<file path="src/rtl/mux_pkg.sv">
// mux_pkg: shared constants, occupancy encoding and select-range helper for the operand mux pipeline
package mux_pkg;
    localparam int MUX_MAX_N = 16;
    typedef enum logic [1:0] {
        OCC_EMPTY = 2'd0,
        OCC_ONE   = 2'd1,
        OCC_FULL  = 2'd2
    } occ_t;
    function automatic logic sel_in_range(input logic [31:0] sel, input int unsigned n);
        return sel < n;
    endfunction
endpackage

</file>
<file path="src/rtl/skid_buf.sv">
// skid_buf: generic 2-entry valid/ready buffer; output register plus one skid entry for lossless back-pressure
module skid_buf
    import mux_pkg::*;
#(
    parameter int DW = 8
) (
    input  logic          clk,
    input  logic          reset,
    input  logic [DW-1:0] in_data,
    input  logic          in_valid,
    output logic          in_ready,
    output logic [DW-1:0] out_data,
    output logic          out_valid,
    input  logic          out_ready
);
    occ_t r_occ, w_occ_nxt;
    logic [DW-1:0] r_out, r_skid;
    logic w_acc, w_pop;
    // Handshake flags decode only the occupancy register, so no input reaches them combinationally
    assign in_ready  = r_occ != OCC_FULL;
    assign out_valid = r_occ != OCC_EMPTY;
    assign out_data  = r_out;
    always_comb begin
        w_acc     = in_valid & in_ready;
        w_pop     = out_valid & out_ready;
        w_occ_nxt = r_occ;
        unique case (r_occ)
            OCC_EMPTY: w_occ_nxt = w_acc ? OCC_ONE : OCC_EMPTY;
            OCC_ONE:   w_occ_nxt = (w_acc && !w_pop) ? OCC_FULL : (w_pop && !w_acc) ? OCC_EMPTY : OCC_ONE;
            OCC_FULL:  w_occ_nxt = w_pop ? OCC_ONE : OCC_FULL;
            default:   w_occ_nxt = OCC_EMPTY;
        endcase
    end
    always_ff @(posedge clk or posedge reset) begin
        if (reset) r_occ <= OCC_EMPTY;
        else       r_occ <= w_occ_nxt;
    end
    always_ff @(posedge clk or posedge reset) begin
        if (reset) begin
            r_out  <= '0;
            r_skid <= '0;
        end else begin
            if (r_occ == OCC_FULL && w_pop) r_out <= r_skid;
            else if (w_acc && (r_occ == OCC_EMPTY || w_pop)) r_out <= in_data;
            if (w_acc && r_occ == OCC_ONE && !w_pop) r_skid <= in_data;
        end
    end
endmodule

</file>
<file path="src/rtl/mux_n_pipe.sv">
// mux_n_pipe: N-way operand mux with optional left-shift of the last input, registered through a skid buffer
module mux_n_pipe
    import mux_pkg::*;
#(
    parameter int WIDTH      = 32,
    parameter int N          = 4,
    parameter int SELW       = 2,
    parameter bit SHIFT_LAST = 1
) (
    input  logic               clk,
    input  logic               reset,
    input  logic [N*WIDTH-1:0] in_flat,
    input  logic [SELW-1:0]    sel,
    input  logic               in_valid,
    output logic               in_ready,
    output logic [WIDTH-1:0]   out_data,
    output logic [SELW-1:0]    out_sel,
    output logic               out_valid,
    input  logic               out_ready,
    output logic               sel_err,
    input  logic               err_clr
);
    if (SELW != $clog2(N) || N < 2 || N > MUX_MAX_N) begin : g_bad_param
        $error("mux_n_pipe: N must be 2..16 and SELW must equal clog2(N)");
    end
    logic [WIDTH-1:0] w_in [N];
    for (genvar k = 0; k < N; k++) begin : g_in
        assign w_in[k] = in_flat[k*WIDTH +: WIDTH];
    end
    logic             w_ok, w_acc;
    logic [SELW-1:0]  w_idx;
    logic [WIDTH-1:0] w_word;
    logic [WIDTH+SELW-1:0] w_buf_out;
    logic r_sel_err;
    // Out-of-range selects are clamped to index 0 before the array read, then forced to zero
    always_comb begin
        w_ok   = sel_in_range(32'(sel), N);
        w_idx  = w_ok ? sel : '0;
        w_word = !w_ok ? '0 :
                 (SHIFT_LAST && sel == SELW'(N-1)) ? {w_in[N-1][WIDTH-2:0], 1'b0} : w_in[w_idx];
        w_acc  = in_valid & in_ready;
    end
    skid_buf #(.DW(WIDTH+SELW)) u_skid (
        .clk       (clk),
        .reset     (reset),
        .in_data   ({sel, w_word}),
        .in_valid  (in_valid),
        .in_ready  (in_ready),
        .out_data  (w_buf_out),
        .out_valid (out_valid),
        .out_ready (out_ready)
    );
    assign out_sel  = w_buf_out[WIDTH +: SELW];
    assign out_data = w_buf_out[WIDTH-1:0];
    // A bad select accepted in the same cycle as err_clr keeps the flag set
    always_ff @(posedge clk or posedge reset) begin
        if (reset)               r_sel_err <= 1'b0;
        else if (w_acc && !w_ok) r_sel_err <= 1'b1;
        else if (err_clr)        r_sel_err <= 1'b0;
    end
    assign sel_err = r_sel_err;
endmodule
</file>
<file path="config.mk">
export PLATFORM = ihp-sg13g2
export DESIGN_NAME = mux_n_pipe
export DESIGN_NICKNAME = d
export VERILOG_FILES = /design/src/rtl/mux_pkg.sv /design/src/rtl/skid_buf.sv /design/src/rtl/mux_n_pipe.sv
export SDC_FILE = /design/constraint.sdc
export NUM_CORES = 1
export LEC_CHECK = 0
export BUFFER_PORTS_ARGS = -buffer_cell sg13g2_buf_1
export CAP_MARGIN = 20
export CORE_MARGIN = 24
export CORE_UTILIZATION = 45
export CTS_CLUSTER_DIAMETER = 60
export CTS_CLUSTER_SIZE = 5
export DETAILED_ROUTE_END_ITERATION = 16
export PLACE_DENSITY_LB_ADDON = 0.1
export SKIP_CTS_REPAIR_TIMING = 1
export SYNTH_ARGS = -nofsm -noshare
export SYNTH_HDL_FRONTEND = slang
export SYNTH_HIERARCHICAL = 1
export SYNTH_SLANG_ARGS = --single-unit
export TNS_END_PERCENT = 5
</file>
<file path="constraint.sdc">
create_clock -name clk -period 4.1 [get_ports clk]
set_input_delay 0.82 -clock clk [delete_from_list [all_inputs] [get_ports clk]]
set_output_delay 0.82 -clock clk [all_outputs]
set_load 0.02 [all_outputs]
</file>
<file path="ihp-sg13g2_excerpts/config.mk">
# Excerpt of ihp-sg13g2/config.mk
# A value set with ?= is a default, which the design's own settings replace.
export DONT_USE_CELLS += \
sg13g2_lgcp_1 \
sg13g2_sighold \
sg13g2_slgcp_1 \
sg13g2_dfrbp_2
export MIN_ROUTING_LAYER    ?= Metal2
export MAX_ROUTING_LAYER    ?= Metal5
</file>
<file path="ihp-sg13g2_excerpts/tech.lef">
# Excerpt of ihp-sg13g2/lef/sg13g2_tech.lef
LAYER Metal1
  TYPE ROUTING ;
  DIRECTION HORIZONTAL ;
  PITCH 0.42 ;
  WIDTH 0.16 ;
END Metal1
LAYER Metal2
  TYPE ROUTING ;
  DIRECTION VERTICAL ;
  PITCH 0.48 ;
  WIDTH 0.20 ;
END Metal2
LAYER Metal3
  TYPE ROUTING ;
  DIRECTION HORIZONTAL ;
  PITCH 0.42 ;
  WIDTH 0.20 ;
END Metal3
LAYER Metal4
  TYPE ROUTING ;
  DIRECTION VERTICAL ;
  PITCH 0.48 ;
  WIDTH 0.20 ;
END Metal4
LAYER Metal5
  TYPE ROUTING ;
  DIRECTION HORIZONTAL ;
  PITCH 0.42 ;
  WIDTH 0.20 ;
END Metal5
# Excerpt of ihp-sg13g2/lef/sg13g2_stdcell.lef
SITE CoreSite
  CLASS CORE ;
  SIZE 0.48 BY 3.78 ;
END CoreSite
</file>
<file path="ihp-sg13g2_excerpts/setRC.tcl">
# Excerpt of ihp-sg13g2/setRC.tcl
# Resistance in kohm and capacitance in pF, per um of wire. Final timing uses extracted values instead.
set_layer_rc -layer Metal2 -resistance 2.53519E-03 -capacitance 1.69121E-04
set_layer_rc -layer Metal3 -resistance 1.54329E-03 -capacitance 1.82832E-04
set_layer_rc -layer Metal4 -resistance 6.31424E-04 -capacitance 1.66454E-04
set_layer_rc -layer Metal5 -resistance 6.84051E-04 -capacitance 8.57431E-05
set_wire_rc -signal -resistance 2.07259E-03 -capacitance 1.73072E-04
set_wire_rc -clock -resistance 2.48603E-03 -capacitance 1.44812E-04
</file>
<file path="ihp-sg13g2_excerpts/cells.lib">
/* An excerpt, not the whole library; the values are those that the flow read. Cells: for some kinds
   of gate, the type with the most total area after synthesis of the first run. It also covers part
   of the worst setup path after synthesis of the first run. Some of that path's arcs have their
   delay table, in full. Of an arc's conditions, only those that set its delay on the path are kept.
   Everything else is left out. */
/* ihp-sg13g2/lib/sg13g2_stdcell_typ_1p20V_25C.lib */
library (sg13g2_stdcell_typ_1p20V_25C) {
  delay_model : table_lookup;
  capacitive_load_unit (1,pf);
  leakage_power_unit : "1pW";
  time_unit : "1ns";
  voltage_unit : "1V";
  nom_temperature : 25;
  nom_voltage : 1.2;
  operating_conditions (sg13g2_stdcell_typ_1p20V_25C) {
    process : 1;
    temperature : 25;
    voltage : 1.2;
  }
  lu_table_template (TIMING_DELAY_7x7ds1) {
    variable_1 : input_net_transition;
    variable_2 : total_output_net_capacitance;
  }
  cell (sg13g2_a221oi_1) {
    area : 14.5152;
    cell_leakage_power : 157.856;
    pin (Y) {
      direction : "output";
      function : "!((A1*A2)+(B1*B2)+C1)";
      timing () {
        related_pin : "C1";
        timing_sense : negative_unate;
        timing_type : combinational;
        when : "(!A1 * !A2 * B1 * !B2)";
        cell_fall (TIMING_DELAY_7x7ds1) {
          index_1 ("0.0186, 0.0966, 0.174, 0.3294, 0.6408, 1.263, 2.5074");
          index_2 ("0.001, 0.0234, 0.039, 0.0648, 0.108, 0.18, 0.3");
          values ( \
            "0.0251661, 0.0766591, 0.111326, 0.168722, 0.264718, 0.424709, 0.691215", \
            "0.0502462, 0.123242, 0.160686, 0.219104, 0.315089, 0.474931, 0.74202", \
            "0.0637931, 0.158347, 0.202122, 0.265656, 0.364101, 0.52419, 0.790467", \
            "0.0815354, 0.211204, 0.267073, 0.344023, 0.454387, 0.620766, 0.887927", \
            "0.104704, 0.288325, 0.364567, 0.465874, 0.603414, 0.796157, 1.0811", \
            "0.132301, 0.394867, 0.504128, 0.643297, 0.830224, 1.07615, 1.41609", \
            "0.161733, 0.529665, 0.689672, 0.893531, 1.15271, 1.49212, 1.93593" \
          );
        }
      }
    }
    pin (A1) {
      direction : "input";
      capacitance : 0.00296655;
      rise_capacitance : 0.00294125;
      fall_capacitance : 0.00299185;
    }
    pin (A2) {
      direction : "input";
      capacitance : 0.00300247;
      rise_capacitance : 0.00305076;
      fall_capacitance : 0.00295419;
    }
    pin (B1) {
      direction : "input";
      capacitance : 0.00292453;
      rise_capacitance : 0.00291621;
      fall_capacitance : 0.00293285;
    }
    pin (B2) {
      direction : "input";
      capacitance : 0.00302059;
      rise_capacitance : 0.00308525;
      fall_capacitance : 0.00295594;
    }
    pin (C1) {
      direction : "input";
      capacitance : 0.0028559;
      rise_capacitance : 0.00293337;
      fall_capacitance : 0.00277843;
    }
  }
  cell (sg13g2_buf_16) {
    area : 45.36;
    pin (X) {
      direction : "output";
      function : "A";
      timing () {
        related_pin : "A";
        timing_sense : positive_unate;
        timing_type : combinational;
        cell_rise (TIMING_DELAY_7x7ds1) {
          index_1 ("0.0186, 0.0966, 0.174, 0.3294, 0.6408, 1.263, 2.5074");
          index_2 ("0.001, 0.3744, 0.624, 1.0368, 1.728, 2.88, 4.8");
          values ( \
            "0.0559696, 0.129942, 0.174003, 0.246122, 0.366899, 0.567565, 0.901839", \
            "0.09361, 0.168776, 0.212744, 0.284899, 0.405533, 0.606663, 0.940961", \
            "0.118026, 0.195208, 0.238981, 0.311206, 0.431669, 0.632459, 0.966917", \
            "0.153532, 0.234971, 0.278392, 0.350112, 0.470125, 0.670778, 1.00496", \
            "0.20233, 0.294003, 0.336776, 0.408536, 0.527923, 0.72739, 1.06152", \
            "0.267844, 0.375442, 0.419163, 0.490642, 0.60992, 0.808407, 1.14129", \
            "0.357741, 0.487835, 0.534002, 0.609052, 0.728364, 0.926306, 1.25873" \
          );
        }
      }
    }
    pin (A) {
      direction : "input";
      capacitance : 0.0170499;
      rise_capacitance : 0.0173358;
      fall_capacitance : 0.016764;
    }
  }
  cell (sg13g2_dfrbpq_1) {
    area : 48.9888;
    cell_leakage_power : 510.516;
    pin (Q) {
      direction : "output";
      function : "IQ";
    }
    pin (CLK) {
      direction : "input";
      capacitance : 0.00276968;
      rise_capacitance : 0.00296935;
      fall_capacitance : 0.00253673;
    }
    pin (D) {
      direction : "input";
      capacitance : 0.00141962;
      rise_capacitance : 0.00140953;
      fall_capacitance : 0.00142972;
    }
    pin (RESET_B) {
      direction : "input";
      capacitance : 0.00508666;
      rise_capacitance : 0.00509659;
      fall_capacitance : 0.00507838;
    }
    ff (IQ,IQN) {
      clear : "RESET_B'";
      clocked_on : "CLK";
      next_state : "D";
    }
  }
  cell (sg13g2_inv_1) {
    area : 5.4432;
    cell_leakage_power : 63.0032;
    pin (Y) {
      direction : "output";
      function : "!(A)";
    }
    pin (A) {
      direction : "input";
      capacitance : 0.00286745;
      rise_capacitance : 0.0029192;
      fall_capacitance : 0.00281571;
    }
  }
  cell (sg13g2_mux4_1) {
    area : 38.1024;
    cell_leakage_power : 464.975;
    pin (X) {
      direction : "output";
      function : "(A0*(!S0*!S1))+(A1*(S0*!S1))+(A2*(!S0*S1))+(A3*(S0*S1))";
      timing () {
        related_pin : "S0";
        timing_sense : negative_unate;
        timing_type : combinational;
        when : "(A2 * !A3 * S1)";
        cell_fall (TIMING_DELAY_7x7ds1) {
          index_1 ("0.0186, 0.0966, 0.174, 0.3294, 0.6408, 1.263, 2.5074");
          index_2 ("0.001, 0.0234, 0.039, 0.0648, 0.108, 0.18, 0.3");
          values ( \
            "0.194835, 0.275779, 0.316005, 0.376246, 0.473544, 0.633285, 0.898353", \
            "0.234428, 0.315231, 0.355565, 0.416041, 0.513167, 0.672991, 0.938279", \
            "0.259685, 0.3404, 0.380296, 0.440952, 0.538142, 0.697789, 0.963171", \
            "0.296848, 0.377372, 0.417106, 0.477745, 0.574825, 0.734406, 0.999884", \
            "0.352369, 0.433161, 0.472763, 0.533236, 0.630368, 0.789764, 1.05485", \
            "0.432988, 0.514317, 0.554269, 0.61458, 0.711835, 0.871289, 1.13639", \
            "0.545097, 0.628162, 0.66899, 0.729649, 0.827378, 0.987331, 1.25271" \
          );
        }
      }
    }
    pin (A0) {
      direction : "input";
      capacitance : 0.0027824;
      rise_capacitance : 0.00282588;
      fall_capacitance : 0.00273892;
    }
    pin (A1) {
      direction : "input";
      capacitance : 0.00275974;
      rise_capacitance : 0.00280055;
      fall_capacitance : 0.00271894;
    }
    pin (A2) {
      direction : "input";
      capacitance : 0.00278105;
      rise_capacitance : 0.0028228;
      fall_capacitance : 0.0027393;
    }
    pin (A3) {
      direction : "input";
      capacitance : 0.00284281;
      rise_capacitance : 0.00288339;
      fall_capacitance : 0.00280222;
    }
    pin (S0) {
      direction : "input";
      capacitance : 0.00824878;
      rise_capacitance : 0.00983066;
      fall_capacitance : 0.0066669;
    }
    pin (S1) {
      direction : "input";
      capacitance : 0.00501805;
      rise_capacitance : 0.0050733;
      fall_capacitance : 0.0049628;
    }
  }
}
</file>
# --- The excerpt's cells in the synthesized netlist of the first run ---
synth_cell_usage:
  columns: ["cell_type", "n", "area_um2"]
  rows:
  - ["dfrbpq_1", 70, 3429.2]
  - ["mux4_1", 31, 1181.2]
  - ["a221oi_1", 34, 493.5]
  - ["inv_1", 62, 337.5]
  - ["buf_16", 4, 181.4]
  - ["other types (19)", 133, 1623.9]
  - ["all cells", 334, 7246.7]

# --- Slew, load and delay along the worst setup path after synthesis of the first run ---
# OpenSTA, ideal clock, no wires.
synth_launch:
  kind: "input-to-reg"
  input_arrival_ns: 0.8200
synth_path_arcs:
  columns: ["cell_type", "arc", "edge_in_out", "in_slew_ns", "load_cap_pF", "cell_delay_ns"]
  rows:
  - ["buf_16", "A to X", "rise to rise", 0.0000, 0.0717, 0.0609]
  - ["buf_16", "A to X", "rise to rise", 0.0309, 0.0983, 0.0812]
  - ["mux4_1", "S0 to X", "rise to fall", 0.0386, 0.0050, 0.2196]
  - ["nand2b_1", "A_N to Y", "fall to fall", 0.0448, 0.0028, 0.0812]
  - ["a21oi_1", "B1 to Y", "fall to rise", 0.0443, 0.0029, 0.0650]
  - ["a221oi_1", "C1 to Y", "rise to fall", 0.0643, 0.0014, 0.0411]
synth_capture:
  t_arrival_ns: 1.3691
  required_ns: 3.9677
  path_slack_ns: 2.5986

==> impl_results.md, run 1 <==
- Status: complete, but fails checks
- Pre-CTS setup slack: 1.76 ns
- Count leader, synth: dfrbpq_1
- Most frequent CP cell: buf_1
- Setup TNS: 0 ns
- WHS: 0.297 ns
- Top post-synthesis cells by area: dfrbpq_1 (47%), mux4_1 (16%), mux2_1 (9.3%), a221oi_1 (6.8%), inv_1 (4.7%)
- Detailed Route Iter0 Violations: 158
- Crit. Startpoint: in_valid
- Worst r2r src: u_skid/r_occ[0]
- Relative slew margins: 85.5%
- Post-route minimum period: 1.98 ns
- Buffers added on ports: 168
- Max-fanout violation count: 1
- Leakage: 458 nW
- Yosys Warn Count: 4
- First-pass DRT Iterations: 4
- Post-synth top cells: dfrbpq_1 (70), inv_1 (62), mux2_1 (37)
- Clock slew at reported path FFs: 0.03 ns
- Hold Startpoint: u_skid/out_data[3]
- Drt drc: 0
- Nets: 668
- Worst setup margin: 2.12 ns
- Fraction of layout cells with a size suffix above 1: 3.70%
- Vias: 3062
- Commonest register cell after synthesis: dfrbpq_1
- Crit start category: input port
- Root Driver: buf_4
- Layout area overhead: 20.0%
- Largest area contributor in the netlist: dfrbpq_1
- Clock Path Buffers: 2
- Post-Layout Cell Count: 541
- HP Class: flop to flop
- CP Class: input port to flop
- Clock skew: 0.00367 ns
- Synthesis-stage register bit count: 70
- CP max-delay cell: nor3_2
- Max Cap Viol: 0
- Post-Syn Area: 7250 um^2
- Rows: 32
- Tot Pwr: 2.23 mW
- N_diodes: 0
- Worst-path cell chain: buf_1 -> buf_1 -> inv_1 -> nor3_2 -> buf_1 -> buf_1 -> mux2_1
- Delay-heaviest family, CP: buffers and inverters
- Tap cells: 0
- Drt wl/cell: 30.3 um
- Htree depth: 4
- Slew @ Worst Pin: 0.365 ns
- Placed insts: 514
- Worst-skew pair later-pin latency: 0.33 ns
- Die height: 175 um
- Die width: 175 um
- RSZ-0062 raised after global routing: false
- Antenna violations before repair: 0
- Crit path max fanout: 8
- Core ar.: 15300 um^2
- Syn Area/Cell: 21.7 um^2
- Synth unique cells: 24
- Die ar.: 30600 um^2
- Final Slew Violations: 0
- GRT overflow: 0
- DPL Wire Length: 13.8 mm
- Largest net degree at the start of global routing: 17
- Clock sinks: 70
- Routed Antenna Nets: 0
- Post-synth top area share: 47.3%
- CP required: 4.31 ns
- Worst Setup End Kind: flop
- Critical path arrival: 2.19 ns
- I/O pin cnt: 172
- Global-route wire length before repair: 24.9 mm
- Critical path's largest stage delay: 0.30 ns
- # setup viols final: 0
- GRT Resource Usage Total: 7.30%
- Vias/cell: 5.66
- Fin. Hold Viols: 0
- Violated checks: max-fanout violations
- CTS tree: built
- Post-Route WL: 16.4 mm
- Final period util: 48.2%
- CTS buffer count: 17
- VDD IR max: 0.00381 V
- Pwr dens: 257 nW/um^2
- Fmax: 506 MHz
- Post-Syn Instances: 334
- Fillcell total: 855
- Syn nets: 469
- Initial Util: 47.3%
- CP bufs+invs: 5
- Gpl congestion: 0.576
- Vias in the first global route: 3411
- Post-synthesis sequential area ratio: 47.3%
-- power breakdown --
group          total [mW]  switching, mW  internal, mW
clock               0.492          0.191         0.301
sequential           1.30         0.0742          1.23
combinational       0.440          0.224         0.216
total                2.23          0.489          1.74
-- path summary, 6_finish.rpt --
path	end	slack [ns]	cells past startpoint
max	u_skid/r_skid[11]	2.12	7
max reg2reg	u_skid/r_skid[11]	2.60	5
max in group asynchronous	u_skid/r_skid[0]	2.32	6
min in group asynchronous	u_skid/out_data[10]	0.79	2
min reg2reg	u_skid/out_data[3]	0.30	2
min	u_skid/out_data[3]	0.30	2
-- cells in the final DEF (no fill, tap or decap), drive strengths merged, types with 2 or more instances in the layout --
cell type / count
nand2b: 12
or2: 2
buf: 225
mux2: 37
nand2: 2
nor2b: 12
a21oi: 12
a221oi: 34
mux4: 31
nor2: 25
inv: 72
dfrbpq: 70
-- metrics by stage --
stage / util [%] / area (um^2)
floorplan: - / 7250
global placement: 53.8 / 8250
detailed placement: 53.8 / 8250
CTS: 56.7 / 8690
global route: 56.7 / 8690
finish: 56.7 / 8690
-- worst register-to-register path: stages, from the launching register on --
cell and delay (ns):
dfrbpq_1 0.24, nand2b_1 0.12, nor3_2 0.29, buf_1 0.26, buf_1 0.27, mux2_1 0.21
-- area by class of cell --
type / count / area, um^2 / area share, %
Multi-Input combinational cell: 173 / 2960 / 34.1
Tie cell: 1 / 7.26 / 0.0835
Inverter: 62 / 337 / 3.88
Clock inverter: 10 / 54.4 / 0.626
Timing Repair Buffer: 208 / 1510 / 17.4
Clock buffer: 17 / 392 / 4.51
Sequential cell: 70 / 3430 / 39.4
-- layer usage --
metal | global-route usage, % | wire length (um) | vias up
Metal5 | 0 | 0 | -
Metal4 | 0 | 149 | 0
Metal3 | 11.1 | 7120 | 34
Metal2 | 18.9 | 9100 | 1357
Metal1 | - | - | 1671
-- flip-flops by register name, summed over array words and instances, names as in the netlist --
| register | count |
|---|---|
| u_skid/r_skid | 34 |
| u_skid/out_data | 34 |
| u_skid/r_occ | 2 |
-- logic make-up (layout without fill, tap and decap cells) --
family	after synthesis	after routing	synth area share, %
AO/OA/AOI/OAI	49	49	8.84
other	1	1	0.100
AND/OR/NAND/NOR	56	56	6.48
multiplexers	68	68	25.6
buffers and inverters	90	297	11.7
flip-flops	70	70	47.3
No activity file was read; power rests on OpenSTA's default activity.
==> inputs of run 2 (changes only) <==
- ABC_AREA: not set -> 1
- clock period: 4.1 -> 1.9 ns (I/O delays scaled with it)
==> run 2 against run 1 <==
  * The run still ends with max-fanout violations unresolved
  * Clock-buffer cell count unchanged
  * First-iteration DRC count down 11%
  * Critical endpoint is now u_skid/out_data[25]
  * Die area rose by 14%
  * Total power up 130%
  * Register-to-register slack got worse by 2.0 ns
  * Utilization is 0.27 points lower
  * Sequential power increased by 130%
  * Synthesized cell count up 110%
  * Area after synthesis increased by 19%
==> impl_results.md, run 2 <==
- GRT Resource Usage Total: 8.60% (+1.3 points)
- Post-synth top area share: 39.7% (-7.6 points)
- Yosys Warn Count: 4 (unchanged)
- Crit path max fanout: 8 (unchanged)
- Post-Route WL: 21.6 mm (+32%)
- Final period util: 69.0%
- Relative slew margins: 82.5% (-2.9 points)
- Drt drc: 0 (unchanged)
- Post-synthesis sequential area ratio: 39.7% (-7.6 points)
- DPL Wire Length: 18.2 mm (+32%)
- Nets: 1051 (+57%)
- Clock sinks: 70 (unchanged)
- Fin. Hold Viols: 0 (unchanged)
- Largest net degree at the start of global routing: 17 (unchanged)
- Tap cells: 0 (unchanged)
- Crit start category: flop
- Most common cell after layout, fill and taps aside: nand2_1
- HP Class: input port to async pin
- Worst-path cell chain: nor2_2 -> o21ai_1 -> buf_1 -> buf_1 -> nand2_1 -> nand2_1
- Core Util, Final: 56.5% (-0.27 points)
- Commonest cells after routing, fill and taps aside: nand2_1 (260), buf_1 (234), nor2_1 (93)
- Worst Setup End Kind: flop
- Max-fanout violation count: 1 (unchanged)
- Antenna violations before repair: 0 (unchanged)
- Switch Pwr: 1.28 mW (+160%)
- Final Slew Violations: 0 (unchanged)
- Metal3 Wirelength: 10.5 mm (+48%)
- CTS tree: built
- RSZ-0062 raised after global routing: false
- Register area: 3430 um^2 (unchanged)
- Rows: 35 (+9.4%)
- # setup viols final: 0 (unchanged)
- CP Class: flop to flop
- Post-Syn Area: 8630 um^2 (+19%)
- Delay-heaviest family, CP: compound AO/OA/AOI/OAI gates
- Slew @ Worst Pin: 0.438 ns (+0.0732 ns)
- DR WL Metal4: 267 um (+79%)
- Die ar.: 34800 um^2 (+14%)
- First-pass DRT Iterations: 4 (unchanged)
- Post-route minimum period: 1.31 ns
- Detailed Route Iter0 Violations: 141 (-11%)
- Buffers added on ports: 168 (unchanged)
- Syn Area/Cell: 12.4 um^2 (-43%)
- Syn nets: 833 (+78%)
- Sequential Power Share: 57.4% (-0.9 points)
- Multi-input logic area: 4390 um^2 (+48%)
- Metal2 Wirelength: 10.8 mm (+18%)
- Fraction of layout cells with a size suffix above 1: 8.12% (+4.4 points)
- Clock skew: 0.00587 ns (+0.00220 ns)
- Combinational fraction of design power: 21.5% (+1.8 points)
- Vias in the first global route: 5148 (+51%)
- Post-synth top cells: nand2_1 (260), nor2_1 (93), dfrbpq_1 (70)
- Htree depth: 4 (unchanged)
- Vias: 4721 (+54%)
- Sw Share: 25.0% (+3.1 points)
- Synth unique cells: 18 (-25%)
- Critical path arrival: 1.53 ns (-0.66 ns)
- Max Cap Viol: 0 (unchanged)
- Top post-synthesis cells by area: dfrbpq_1 (40%), nand2_1 (22%), nor2_1 (7.8%), nor2b_2 (4.4%), nand3_1 (4.0%)
- Critical path's largest stage delay: 0.37 ns (+0.07 ns)
- Drt wl/cell: 23.3 um (-23%)
- N_diodes: 0 (unchanged)
- I/O pin cnt: 172 (unchanged)
- Violated checks: max-fanout violations
- Count leader, synth: nand2_1
- CTS buffer count: 17 (unchanged)
- Synthesis-stage register bit count: 70 (unchanged)
- Die width: 186 um (+6.6%)
- Fmax: 762 MHz
- Fillcell total: 1145 (+34%)
- Root Driver: buf_4
- Largest area contributor in the netlist: dfrbpq_1
- Internal power: 3.83 mW (+120%)
- GRT overflow: 0 (unchanged)
- Die height: 186 um (+6.6%)
- Clock group share of total power: 21.1% (-0.9 points)
- Clock Path Buffers: 2 (unchanged)
- Top sig layer: Metal4
- VDD IR max: 0.0162 V (+320%)
- Vias/cell: 5.11 (-9.7%)
- Routed Antenna Nets: 0 (unchanged)
- Initial Util: 47.2% (-0.085 points)
- Pwr dens: 495 nW/um^2 (+93%)
- Commonest register cell after synthesis: dfrbpq_1
- Layout area overhead: 19.6%
- Clock slew at reported path FFs: 0.03 ns (about the same)
- CP required: 2.11 ns (-2.20 ns)
- Setup TNS: 0 ns (unchanged)
- Gpl congestion: 0.580 (+0.75%)
- Post-Syn Instances: 698 (+110%)
- Leakage: 530 nW (+16%)
- CP bufs+invs: 2 (-3)
- Worst-skew pair later-pin latency: 0.33 ns (about the same)
- Global-route wire length before repair: 33.7 mm (+35%)
- Status: complete, but fails checks
- Core ar.: 18300 um^2 (+19%)
- CP max-delay cell: o21ai_1
[run 2: cell families after synthesis]
| group | count (synthesis) | synth area share, % |
|---|---|---|
| other | 1 | 0.0841 |
| buffers and inverters | 88 | 9.29 |
| xor gates and xnor gates | 1 | 0.168 |
| and+or+nand+nor | 501 | 46.8 |
| DFF | 70 | 39.7 |
| AOI/OAI and AO/OA | 37 | 3.89 |
[run 2: power by group through the flow]
stage          registers, mW  clock network [mW]  logic (mW)
3_3_place_gp            2.94                   0        1.09
6_report                2.93                1.08        1.10
4_1_cts                 2.93                1.10        1.13
5_1_grt                 2.97                1.17        1.26
3_5_place_dp            2.95                   0        1.12
2_1_floorplan           3.04                   0       0.645
[run 2: through the flow]
step	area (um^2)	power, mW	std cells	setup WS (ns)	hold WS, ns
2_1_floorplan	8630	3.68	698	0.0911	0.268
3_3_place_gp	9880	4.03	897	0.288	0.278
3_5_place_dp	9880	4.07	897	0.253	0.281
4_1_cts	10300	5.16	924	0.506	0.277
5_1_grt	10300	5.40	924	0.408	0.283
6_report	10300	5.11	924	0.588	0.284
[run 2: layout make-up]
cell class | instances | share of cell area (%)
Sequential cell | 70 | 33.2
Clock buffer | 17 | 3.80
Timing Repair Buffer | 244 | 17.5
Multi-Input combinational cell | 539 | 42.5
Clock inverter | 10 | 0.527
Inverter | 43 | 2.37
Tie cell | 1 | 0.0703
[run 2: layer usage]
metal	global-route usage, %	vias to the layer above
Metal4	0	0
Metal3	14.9	52
Metal1	-	2606
Metal5	0	-
Metal2	20.0	2063
[run 2: worst paths after layout]
kind,from,to,slack [ns],depth (start not counted)
setup reg to reg,u_skid/r_occ[0],u_skid/out_data[25],0.59,6
min in group clk,u_skid/out_data[23],u_skid/out_data[23],0.29,2
max in group asynchronous,reset,u_skid/r_skid[20],1.11,4
hold reg to reg,u_skid/out_data[23],u_skid/out_data[23],0.29,2
hold / removal,reset,u_skid/r_skid[19],0.28,2
setup / recovery,u_skid/r_occ[0],u_skid/out_data[25],0.59,6
==> inputs of run 3 (changes only) <==
- ABC_AREA: 1 -> 0
- clock period: 1.9 -> 1.3 ns (I/O delays scaled with it)
==> run 3 against run 2 <==
  * Total power increased by 40%
  * Flip-flop and latch count is the same
  * The flow still finishes with violations (max-fanout violations)
  * Global-route usage is 1.1 points lower
  * Clock-buffer cell count unchanged
  * Clock skew shrank 0.00094 ns
  * Combinational power up 34%
  * Via count shrank 33%
  * Setup slack worse by 0.51 ns
==> impl_results.md, run 3 (synthesized netlist as in run 1, its figures left out) <==
- Status: complete, but fails checks
- Violated checks: max-fanout violations
- Crit path max fanout: 8 (unchanged)
- Metal2 Wirelength: 9.19 mm (-15%)
- Pwr dens: 788 nW/um^2 (+59%)
- CP required: 1.04 ns (-1.07 ns)
- N_diodes: 0 (unchanged)
- Register area: 3430 um^2 (about the same)
- Vias: 3176 (-33%)
- Post-route minimum period: 1.22 ns
- End of the critical path: out_valid
- Post-route cell area: 9060 um^2 (-12%)
- Metal3 Wirelength: 7.33 mm (-30%)
- VDD IR max: 0.0132 V (-18%)
- Gpl congestion: 0.564 (-2.9%)
- Core ar.: 15300 um^2 (-16%)
- GRT Resource Usage Total: 7.54% (-1.1 points)
- Layout area overhead: 25.0%
- Max Cap Viol: 0 (unchanged)
- Worst r2r src: u_skid/r_occ[1]
- Critical path arrival: 0.96 ns (-0.57 ns)
- Reg-to-reg critical path endpoint: u_skid/out_data[25]
- HP Class: input port to async pin
- RSZ-0062 raised after global routing: false
- DR WL Metal4: 332 um (+24%)
- CTS tree: built
- Nets: 684 (-35%)
- Clock sinks: 70 (unchanged)
- # setup viols final: 0 (unchanged)
- Setup TNS: 0 ns (unchanged)
- Buffers added on ports: 168 (unchanged)
- Antenna violations before repair: 0 (unchanged)
- Tap cells: 0 (unchanged)
- Fin. Hold Viols: 0 (unchanged)
- Post-Route WL: 16.9 mm (-22%)
- Clock slew at reported path FFs: 0.03 ns (about the same)
- Drt drc: 0 (unchanged)
- Leakage: 452 nW (-15%)
- Clock Path Buffers: 2 (unchanged)
- Commonest cells after routing, fill and taps aside: buf_1 (190), inv_1 (71), dfrbpq_1 (69)
- Register-to-Register Path Depth: 5 (-1)
- Most common cell after layout, fill and taps aside: buf_1
- Root Driver: buf_4
- Fillcell total: 798 (-30%)
- Drt wl/cell: 30.3 um (+30%)
- Relative slew margins: 87.4% (+4.9 points)
- Crit. Startpoint: u_skid/r_occ[0]
- Final Slew Violations: 0 (unchanged)
- Initial Util: 47.3% (+0.085 points)
- Final period util: 94.0%
- CTS buffer count: 17 (unchanged)
- Max-fanout violation count: 1 (unchanged)
- DPL Wire Length: 14.2 mm (-22%)
- Vias/cell: 5.70 (+12%)
- Clock skew: 0.00493 ns (-0.000942 ns)
- Top sig layer: Metal4
- Worst Setup End Kind: output port
- Htree depth: 4 (unchanged)
- Die ar.: 30600 um^2 (-12%)
- Die height: 175 um (-6.2%)
- Multi-input logic area: 2960 um^2 (-33%)
- CP Class: flop to output port
- Routed Antenna Nets: 0 (unchanged)
- I/O pin cnt: 172 (unchanged)
- Fmax: 818 MHz
- Rows: 32 (-8.6%)
- Slew @ Worst Pin: 0.315 ns (-0.123 ns)
- Global-route wire length before repair: 25.5 mm (-25%)
- Vias in the first global route: 3506 (-32%)
- GRT overflow: 0 (unchanged)
- Fraction of layout cells with a size suffix above 1: 10.1% (+1.9 points)
- First-pass DRT Iterations: 4 (unchanged)
- Reg2Reg Setup Slack: 0.21 ns (-0.38 ns)
- Die width: 175 um (-6.2%)
- Largest net degree at the start of global routing: 17 (unchanged)
- Worst-skew pair later-pin latency: 0.34 ns (about the same)
- Crit start category: flop
- Dpl cell area: 8600 um^2 (-13%)
- Detailed Route Iter0 Violations: 163 (+16%)
run 3: changes by cell type in the layout (fill, tap and decap cells not counted), moves of 30 or more:
cell,delta
nor2_1,-68
o21ai_1,-36
nand3_1,-38
a221oi_1,+34
nor2b_2,-30
buf_1,-44
nand2_1,-258
mux2_1,+37
mux4_1,+31
run 3: where the power goes:
group / total [mW] / switching (mW) / internal (mW)
clock: 1.55 / 0.603 / 0.950
sequential: 4.11 / 0.232 / 3.87
combinational: 1.47 / 0.728 / 0.747
run 3: area by class of cell:
type                       count  share of cell area [%]
clock buffer                  17                    4.33
clock inverter                10                   0.601
inverter                      62                    3.75
multi-input combinational    173                    32.7
sequential                    70                    37.9
tie                            1                  0.0801
timing repair buffer         224                    20.6
run 3: stage by stage:
step                      utilization, %  power (mW)  worst slack (ns)  instances  hold WS [ns]
final                               59.1        7.13            0.0780        557         0.180
after global routing                59.1        7.48            0.0119        557         0.169
after CTS                           59.0        7.20           -0.0603        556         0.174
after detailed placement            56.1        5.63            0.0582        529         0.290
after global placement              56.1        5.58            0.0876        529         0.285
after floorplan                        -        5.10             0.225        334         0.286
run 3: worst min-delay path by stage:
stage	slack, ns	depth (start not counted)	startpoint	endpoint
after global placement	0.29	2	u_skid/out_data[3]	u_skid/out_data[3]
after floorplan	0.29	2	u_skid/r_skid[10]	u_skid/out_data[10]
final	0.18	2	reset	u_skid/out_data[15]
after detailed placement	0.29	2	u_skid/out_data[30]	u_skid/out_data[30]
after global routing	0.17	2	reset	u_skid/out_data[15]
after CTS	0.17	2	reset	u_skid/out_data[15]
run 3: metal layers:
layer	vias up	track usage (%)
Metal1	1709	-
Metal3	45	11.8
Metal5	-	0
Metal4	0	0.173
Metal2	1422	18.9
run 3: worst max-delay path: stages (launching register included):
cell	delay [ns]
dfrbpq_1	0.21
or2_2	0.17
buf_2	0.13
buf_2	0.12
